**src/rtl/mem_arb_pkg.sv**
```systemverilog
// Shared types for the two-port data RAM arbiter.
// Imported by the picker and the arbiter top level.
package mem_arb_pkg;

    localparam int NUM_PORTS = 2;

    typedef enum logic [1:0] {
        FREE,
        LOCK0,
        LOCK1
    } arb_state_t;

    typedef logic port_idx_t;

endpackage

```
**src/rtl/mem_arb_rr.sv**
```systemverilog
// Combinational 2-way round-robin picker.
// Returns a one-hot pick; prio breaks ties.
module mem_arb_rr
    import mem_arb_pkg::*;
(
    input  logic [NUM_PORTS-1:0] req,
    input  port_idx_t            prio,
    output logic [NUM_PORTS-1:0] pick
);

    always_comb begin
        pick = '0;
        unique case (req)
            2'b01:   pick = 2'b01;
            2'b10:   pick = 2'b10;
            2'b11:   pick = prio ? 2'b10 : 2'b01;
            default: pick = '0;
        endcase
    end

endmodule

```
**src/rtl/mem_arbiter.sv**
```systemverilog
// Shares the single-port data RAM between the LSU (port 0) and DMA (port 1).
// Round-robin in FREE, sticky grant while the owner holds its lock.
module mem_arbiter
    import mem_arb_pkg::*;
#(
    parameter int ADDR_WIDTH = 8,
    parameter int WIDTH      = 8
) (
    input  logic                  clk,
    input  logic                  rst_n,
    input  logic [NUM_PORTS-1:0]  req,
    input  logic [NUM_PORTS-1:0]  we,
    input  logic [NUM_PORTS-1:0]  lock,
    input  logic [ADDR_WIDTH-1:0] addr0,
    input  logic [ADDR_WIDTH-1:0] addr1,
    input  logic [WIDTH-1:0]      wdata0,
    input  logic [WIDTH-1:0]      wdata1,
    output logic [NUM_PORTS-1:0]  gnt,
    output logic [NUM_PORTS-1:0]  rvalid,
    output logic [WIDTH-1:0]      rdata,
    output logic                  ram_we,
    output logic [ADDR_WIDTH-1:0] ram_addr,
    output logic [WIDTH-1:0]      ram_wdata,
    input  logic [WIDTH-1:0]      ram_rdata
);

    arb_state_t           st;
    arb_state_t           st_nx;
    port_idx_t            prio;
    port_idx_t            prio_nx;
    logic                 open_arb;
    logic [NUM_PORTS-1:0] pick;
    logic [NUM_PORTS-1:0] gnt_i;
    logic [NUM_PORTS-1:0] rtag;

    mem_arb_rr u_rr (
        .req  (req),
        .prio (prio),
        .pick (pick)
    );

    // A lock dropping this cycle already reopens arbitration.
    always_comb begin
        open_arb = (st == FREE)
                 | ((st == LOCK0) & ~lock[0])
                 | ((st == LOCK1) & ~lock[1]);
        gnt_i = '0;
        if (open_arb)
            gnt_i = pick;
        else if (st == LOCK0)
            gnt_i = {1'b0, req[0]};
        else
            gnt_i = {req[1], 1'b0};
    end

    assign gnt = rst_n ? gnt_i : '0;

    always_comb begin
        st_nx   = st;
        prio_nx = prio;
        if (open_arb) begin
            st_nx = FREE;
            if (st == LOCK0)
                prio_nx = 1'b1;
            else if (st == LOCK1)
                prio_nx = 1'b0;
            if (gnt_i[0]) begin
                prio_nx = 1'b1;
                if (lock[0])
                    st_nx = LOCK0;
            end else if (gnt_i[1]) begin
                prio_nx = 1'b0;
                if (lock[1])
                    st_nx = LOCK1;
            end
        end
    end

    always_ff @(posedge clk or negedge rst_n) begin
        if (!rst_n) begin
            st   <= FREE;
            prio <= 1'b0;
            rtag <= '0;
        end else begin
            st   <= st_nx;
            prio <= prio_nx;
            rtag <= gnt_i & ~we;
        end
    end

    always_comb begin
        ram_addr  = '0;
        ram_wdata = '0;
        unique case (1'b1)
            gnt[0]: begin
                ram_addr  = addr0;
                ram_wdata = wdata0;
            end
            gnt[1]: begin
                ram_addr  = addr1;
                ram_wdata = wdata1;
            end
            default: begin
                ram_addr  = '0;
                ram_wdata = '0;
            end
        endcase
    end

    assign ram_we = |(we & gnt);
    assign rvalid = rtag;
    assign rdata  = ram_rdata;

endmodule

```
**config.mk**
```make
export PLATFORM = ihp-sg13g2
export DESIGN_NAME = mem_arbiter
export DESIGN_NICKNAME = d
export VERILOG_FILES = /design/src/rtl/mem_arb_pkg.sv /design/src/rtl/mem_arb_rr.sv /design/src/rtl/mem_arbiter.sv
export SDC_FILE = /design/constraint.sdc
export NUM_CORES = 1
export LEC_CHECK = 0
export BUFFER_PORTS_ARGS = -buffer_cell sg13g2_buf_2
export CAP_MARGIN = 15
export CORE_AREA = 20 20 83 86
export CTS_CLUSTER_DIAMETER = 60
export DETAILED_ROUTE_END_ITERATION = 7
export DIE_AREA = 0 0 103 106
export HOLD_SLACK_MARGIN = 0.1
export SYNTH_ARGS = -nofsm -noshare
export SYNTH_HDL_FRONTEND = slang
export SYNTH_SLANG_ARGS = --single-unit
```
**constraint.sdc**
```tcl
create_clock -name clk -period 0.8 [get_ports clk]
set_input_delay 0.08 -clock clk [delete_from_list [all_inputs] [get_ports clk]]
set_output_delay 0.08 -clock clk [all_outputs]
set_load 0.02 [all_outputs]
```
==> metrics.cfg, run 1 <==
[synthesis]
yosysUniqueCellTypes=20
synth_area_leaders=dfrbpq_1 24%, o21ai_1 17%, nand3_1 16%
synth_top_area_share_pct=24.2
seq_area_frac_synth_pct=24.2
synth_seq_cells=5
synth_top_cell_by_area=dfrbpq_1
synth_nets=144
synth_flop_cell=dfrbpq_1
synth_common_cells=19 x inv_1, 19 x o21ai_1, 18 x nand3_1
synth_cells=96
avgSynthCellArea_um2=10.5
synth_warnings=1
synth_area_um2=1010

[global_routing]
overflow=0
grt_max_degree=9
grt_pass1_vias=924
antenna_found_initial=0
grt_pass1_wl_um=6260
grt_usage_pct=5.33

[placed_design]
placed_cell_area_um2=1700
routabilityCongestion=0.580
port_buffers=60
dp.final_hpwl_um=3520

[power]
power_density_nw_per_um2=811
ir_worst_vdd_uv=16500
p_leak_uw=0.127

[drt]
wire_per_inst_um=22.3
post_drt_via_cell_ratio=4.83
drt_iter0_drc=72
ant_nets=0
drt-pass1-iter-count=4
drc=0
vias=927
routed_wl_um=4290

[clock_network]
clock-sinks=5
clk_pin_slew_ns=0.04
clk_latency_ns=0.14
cts_buffers=3
clockBufferDepth=2
htreeDepth=1
root_buffer=buf_2
tritoncts=built

[floorplan]
dieArea_um2=10900
die_h_um=106
n_tap_cell=0
fp.dieW_um=103
start_util_pct=26.8
core-area_um2=3770
num_rows=16
io_pins=77

[timing]
drv_fanout=0
max_slew_margin_pct=93.4
fin_crit_ns=1.27
skew_ns=0.00286
min_period_over_period_pct=159
max_freq_mhz=785
tightest_slew_ns=0.166
setup_viol=24
hold_slack_ns=0.159
slew_violations=0
rsz0062_at_grt=yes
setup_slack_ns=-0.474
final_hold_viol_count=0

[worst_setup_path]
worstPathRequired_ns=0.72
start_kind=register
criticalPathCategory=register to output pin
critPathCaptureType=output pin
critPathMaxFanout=8
critical_path_arrival_ns=1.19

[hold_path]
min_path_type=input pin to register

[layout]
fillers=228
final_area_um2=1980
drive_above_1_share_pct=42.2
n_antenna_cell=0
syn_to_final_growth_pct=95.7
finalNetCount=241

[status]
violations=setup timing
status=finished with violations

[job]
cap_viol_max_count=0

==> power breakdown <==
part	switching (uW)	total, uW	internal [uW]
logic	447	976	529
registers	41.6	488	446
clock network	62.7	140	77.2
total	551	1600	1050
==> worst max-delay path: stages (launching register included) <==
cell      delay [ns]
dfrbpq_2        0.21
buf_1           0.07
buf_1           0.07
a221oi_1        0.14
buf_2           0.15
buf_8           0.10
nand3_1         0.10
o21ai_1         0.08
buf_2           0.13
==> final timing paths <==
kind	startpoint	end	slack (ns)	cells after the start
min in group asynchronous	rst_n	rvalid[0]$_DFF_PN0_	0.33	2
max in group asynchronous	rst_n	rvalid[1]$_DFF_PN0_	0.28	3
hold reg to reg	st[1]$_DFFE_PN0P_	st[1]$_DFFE_PN0P_	0.41	3
setup / recovery	st[1]$_DFFE_PN0P_	ram_wdata[4]	-0.47	8
hold / removal	lock[1]	st[1]$_DFFE_PN0P_	0.16	3
setup reg to reg	st[1]$_DFFE_PN0P_	prio$_DFFE_PN0P_	-0.29	9
==> cell usage in the layout (no fill, tap or decap) <==
cell type | netlist | final
buf_1 | 8 | 34
or3_1 | 1 | 1
nor2_2 | 0 | 2
or2_1 | 1 | 1
dlygate4sd3_1 | 0 | 2
and2_2 | 0 | 1
a22oi_1 | 1 | 1
inv_2 | 0 | 1
nand3b_1 | 1 | 1
a21oi_2 | 0 | 2
nand2_1 | 3 | 3
buf_4 | 1 | 2
a221oi_1 | 1 | 1
inv_1 | 19 | 19
a21o_1 | 1 | 1
nor2_1 | 3 | 1
mux2_1 | 1 | 1
dfrbpq_2 | 0 | 2
buf_8 | 0 | 7
and2_1 | 3 | 2
nor2b_1 | 2 | 2
dfrbpq_1 | 5 | 3
nand4_1 | 1 | 1
nand3_1 | 18 | 18
buf_2 | 5 | 64
o21ai_1 | 19 | 19
==> layer usage <==
metal / wire length, um / GRT usage, % / up-vias
Metal1: - / - / 502
Metal2: 2480 / 14.6 / 403
Metal3: 1730 / 7.67 / 22
Metal4: 82 / 0.138 / 0
Metal5: 0 / 0 / -
==> state kept, by name, indices dropped and copies added (netlist names) <==
name	cells
rvalid	2
prio	1
st	2
==> kinds of logic (layout without fill, tap and decap cells) <==
kind of cell	Yosys count	after routing	share of synthesized area, %
AOI/OAI and AO/OA	24	24	22.6
DFF	5	5	24.2
buffers and inverters	33	129	21.9
and+or+nand+nor	33	33	29.4
muxes	1	1	1.80
==> final cells by class <==
class | instances | area (um^2) | share of cell area (%)
clock buffers | 3 | 27.2 | 1.38
clock inverters | 1 | 5.44 | 0.275
repair buffers | 106 | 1030 | 51.9
multi-input cells | 58 | 564 | 28.5
inverters | 19 | 105 | 5.32
flip-flops and latches | 5 | 249 | 12.6
==> metrics by stage <==
step	utilization, %	setup TNS [ns]	total power [uW]	instances	setup WS, ns
global placement	45.1	-4.74	1240	168	-0.253
global route	52.4	-11.87	1710	192	-0.574
detailed placement	45.1	-5.16	1260	168	-0.297
finish	52.4	-9.21	1600	192	-0.474
CTS	51.2	-8.46	1540	190	-0.446
floorplan	-	-3.32	891	96	-0.189
==> timing repair <==
item                                    CTS  global route
endpoints found under the setup margin   24            24
setup buffers                            20             3
pin swaps                                18             6
hold buffers                              2             0
hold endpoints to repair                  2             0
resized for setup                         6             5
No activity file was read; power rests on OpenSTA's default activity.
==> run 2: changes to the inputs <==
REMOVE_ABC_BUFFERS = 1   (was default)
clock period = 1.5 ns   (was 0.8 ns; I/O delays follow)
==> run 2 against run 1 <==
Against the previous run:
- the flow now finishes without violations
- routed wire length is 12% lower
- sequential share of layout area is 2.9 points higher
- combinational power is 66% lower
==> metrics.cfg, run 2 (synthesized netlist as in run 1, its figures left out) <==
[status]
status=finished clean

[placed_design]
dp.final_hpwl_um=3240
placed_cell_area_um2=1510
routabilityCongestion=0.595
port_buffers=60

[clock_network]
tritoncts=built
clk_pin_slew_ns=0.04
htreeDepth=1
clockBufferDepth=2
cts_buffers=3
clk_latency_ns=0.15
root_buffer=buf_2
ctsHoldBuffers=0
clock-sinks=5

[timing]
skew_ns=0.00322
tightest_slew_ns=0.149
max_slew_margin_pct=94.1
fin_crit_ns=1.39
final_hold_viol_count=0
drv_fanout=0
setup_viol=0
slew_violations=0
min_period_over_period_pct=92.9
max_freq_mhz=718

[worst_setup_path]
start_kind=register
slowest_stage=dfrbpq_1
critPathCaptureType=output pin
worstSetupStartpoint=st[0]$_DFFE_PN0P_
criticalPathCategory=register to output pin
rrSetupSlack_ns=0.47
crit_chain=nand3b_1, a221oi_1, buf_2, buf_2, nand3_1, o21ai_1, buf_2
cpPeakStageDelay_ns=0.25
reg2regPathDepth=6
critPathMaxFanout=8
critical_path.top_delay_family=buffers and inverters
rr_endpoint=st[0]$_DFFE_PN0P_
cp_common_cell=buf_2
worstPathRequired_ns=1.35
critical_path_arrival_ns=1.24
critPathBufInv=3
r2r_start=st[0]$_DFFE_PN0P_

[floorplan]
start_util_pct=26.8
die_h_um=106
io_pins=77
num_rows=16
dieArea_um2=10900
core-area_um2=3770
fp.dieW_um=103
n_tap_cell=0

[layout]
fillers=262
finalNetCount=207
drive_above_1_share_pct=43.7
final_common_cell=buf_2
mostFrequentLayoutCells=67 x buf_2, 20 x inv_1, 19 x o21ai_1
n_antenna_cell=0
final_area_um2=1580
syn_to_final_growth_pct=56.2

[global_routing]
gr-usage-metal3_pct=7.83
gr-max-usage-layer=Metal2
grt_pass1_wl_um=5360
grt_usage_pct=4.66
use_metal4_pct=0
antenna_found_initial=0
overflow=0
grt_max_degree=9
grt_pass1_vias=801
grtUsagemetal2_pct=11.3

[power]
p_leak_uw=0.144
p_total_uw=672
power_density_nw_per_um2=426
ir_worst_vdd_uv=2720

[drt]
wire_per_inst_um=23.8
ant_nets=0
routed_wl_um=3760
post_drt_via_cell_ratio=5.15
drt-pass1-iter-count=2
drc=0
vias=814
drt_iter0_drc=61

[hold_path]
hold_depth=2
min_path_type=input pin to register
min_from=we[0]
worstHoldEndpoint=rvalid[0]$_DFF_PN0_

[job]
cap_viol_max_count=0

-- run 2: worst max-delay path by stage --
stage	endpoint	slack [ns]	cells after the start
floorplan	ram_addr[0]	-0.004	4
global placement	ram_wdata[3]	0.17	6
detailed placement	ram_wdata[5]	0.15	6
CTS	ram_wdata[5]	0.02	7
global route	ram_wdata[5]	-0.02	7
finish	ram_wdata[5]	0.11	7
-- run 2: final cells by class --
| type | instances | area (um^2) | share of cell area, % |
|---|---|---|---|
| sequential | 5 | 245 | 15.5 |
| inverter | 19 | 103 | 6.55 |
| multi-input combinational | 58 | 544 | 34.5 |
| clock buffer | 3 | 27.2 | 1.72 |
| clock inverter | 1 | 5.44 | 0.345 |
| timing repair buffer | 72 | 653 | 41.4 |
-- run 2: metrics by stage --
| stage | setup WS [ns] | hold slack (ns) | cells | utilization [%] | TNS (ns) |
|---|---|---|---|---|---|
| floorplan | -0.00445 | 0.203 | 82 | - | -0.0756 |
| global placement | 0.169 | 0.271 | 150 | 40.0 | 0 |
| detailed placement | 0.149 | 0.270 | 150 | 40.0 | 0 |
| CTS | 0.0186 | 0.116 | 157 | 41.5 | 0 |
| global route | -0.0218 | 0.105 | 158 | 41.8 | -0.0225 |
| finish | 0.107 | 0.120 | 158 | 41.8 | 0 |
-- run 2: layer usage --
| layer | share of wire [%] | routed length [um] |
|---|---|---|
| Metal2 | 53 | 1980 |
| Metal3 | 47 | 1750 |
| Metal4 | 0.66 | 25 |
| Metal5 | 0 | 0 |
-- run 2: report_power, final --
group | switching [uW] | internal (uW) | total, uW
clock network | 37.3 | 41.3 | 78.7
logic | 181 | 154 | 335
registers | 24.7 | 234 | 259
total | 243 | 429 | 672
-- run 2: what timing repair did --
item | in CTS | in global routing
pin swaps | 2 | 1
gates resized for setup | 0 | 2
setup buffers | 3 | 1
endpoints found under the setup margin | 3 | 15
==> run 3: changes to the inputs <==
CTS_BUF_LIST = sg13g2_buf_8   (was default)
==> run 3 against run 2 <==
Against the previous run:
- clock power rose to 2.5 times the previous value
- sequential cell count unchanged
- critical endpoint is now ram_addr[1]
- sequential power about the same
- highest routed layer unchanged
- die area stayed put
- combinational power is essentially flat
- worst setup slack lost 0.039 ns
- total power grew 17%
==> metrics.cfg, run 3 (synthesized netlist as in run 1, its figures left out) <==
[drt]
routed_wl_um=3710
wire_per_inst_um=23.5
drt-pass1-iter-count=3
vias=810
drc=0
ant_nets=0
post_drt_via_cell_ratio=5.13
drt_iter0_drc=60

[power]
switching_share_pct=32.0
power_frac_seq_pct=32.8
p_comb_share_pct=42.3
p_int_uw=537
ir_worst_vdd_uv=2470
power_density_nw_per_um2=487
switchingPower_uw=253
p_leak_uw=0.144
clkPwrFrac_pct=24.9

[placed_design]
pre_cts_ws_ns=0.149
port_buffers=60
placed_cell_area_um2=1510
routabilityCongestion=0.595
dp.final_hpwl_um=3240

[clock_network]
clockBufferDepth=2
clk_latency_ns=0.12
cts_buffers=3
root_buffer=buf_8
htreeDepth=1
tritoncts=built
clock-sinks=5
clk_pin_slew_ns=0.02
ctsHoldBuffers=0

[global_routing]
grt_usage_pct=4.56
grt_max_degree=9
grt_pass1_wl_um=5270
use_metal4_pct=0
gr-usage-metal3_pct=7.70
grt_pass1_vias=793
overflow=0
antenna_found_initial=0
gr-max-usage-layer=Metal2
grtUsagemetal2_pct=11.0

[timing]
slew_violations=0
rsz0062_at_grt=no
max_slew_margin_pct=93.9
drv_fanout=0
final.setup.tns_ns=0
max_freq_mhz=698
setup_viol=0
setup_slack_ns=0.0670
tightest_slew_ns=0.153
skew_ns=0.00190
min_period_over_period_pct=95.5
hold_slack_ns=0.148
final_hold_viol_count=0
fin_crit_ns=1.43

[layout]
finalNetCount=207
final_common_cell=buf_2
syn_to_final_growth_pct=60.5
final_area_um2=1620
mostFrequentLayoutCells=64 x buf_2, 20 x inv_1, 19 x o21ai_1
n_antenna_cell=0
drive_above_1_share_pct=43.7

[worst_setup_path]
critical_path_arrival_ns=1.28
worstPathRequired_ns=1.35
r2r_start=st[0]$_DFFE_PN0P_
rr_endpoint=rvalid[0]$_DFF_PN0_
rrSetupSlack_ns=0.39
critPathMaxFanout=8
critPathCaptureType=output pin
reg2regPathDepth=5
start_kind=register
criticalPathCategory=register to output pin

[floorplan]
dieArea_um2=10900
io_pins=77
start_util_pct=26.8
die_h_um=106
fp.dieW_um=103
core-area_um2=3770
num_rows=16
n_tap_cell=0

[hold_path]
min_path_type=input pin to register
min_from=we[0]
worstHoldEndpoint=rvalid[0]$_DFF_PN0_
hold_depth=2

[status]
status=finished clean

[job]
cap_viol_max_count=0

==> run 3: power groups by stage <==
stage,Sequential [uW],Combinational (uW),Clock (uW)
finish,259,334,197
global route,262,365,209
CTS,259,322,200
detailed placement,260,321,0
global placement,258,317,0
floorplan,258,174,0
==> run 3: worst max-delay path by stage <==
stage / from / to / depth (start not counted)
2_1_floorplan: st[1]$_DFFE_PN0P_ / ram_addr[0] / 4
6_report: st[0]$_DFFE_PN0P_ / ram_addr[1] / 7
3_3_place_gp: st[0]$_DFFE_PN0P_ / ram_wdata[3] / 6
4_1_cts: st[0]$_DFFE_PN0P_ / ram_wdata[5] / 6
3_5_place_dp: st[0]$_DFFE_PN0P_ / ram_wdata[5] / 6
5_1_grt: st[0]$_DFFE_PN0P_ / ram_addr[1] / 7
==> run 3: cell type report <==
cell class,count,area [um^2]
clock buffer,3,70.8
fill,253,2150
multi-input combinational,58,544
sequential,5,245
timing repair buffer,72,653
clock inverter,1,5.44
inverter,19,103
==> run 3: timing repair <==
item / 4_1_cts / 5_1_grt
setup endpoints to repair: 0 / 17
setup buffers: 0 / 4
gates resized for setup: 0 / 1
==> run 3: worst max-delay path, cell delays in order, from the launching register on <==
cell and delay [ns]:
dfrbpq_1 0.24, nand3b_1 0.16, a221oi_1 0.18, buf_2 0.13, buf_1 0.15, nand3_1 0.11
o21ai_1 0.06, buf_2 0.12
==> run 3: per-stage QoR <==
stage	cells	total power, uW	util, %
2_1_floorplan	82	432	-
3_3_place_gp	150	575	40.0
3_5_place_dp	150	581	40.0
4_1_cts	154	780	42.0
5_1_grt	158	836	43.0
6_report	158	790	43.0
==> run 3: layer usage <==
layer | vias up | wire, um
Metal1 | 436 | -
Metal3 | 4 | 1750
Metal2 | 370 | 1940
Metal4 | 0 | 21
Metal5 | - | 0
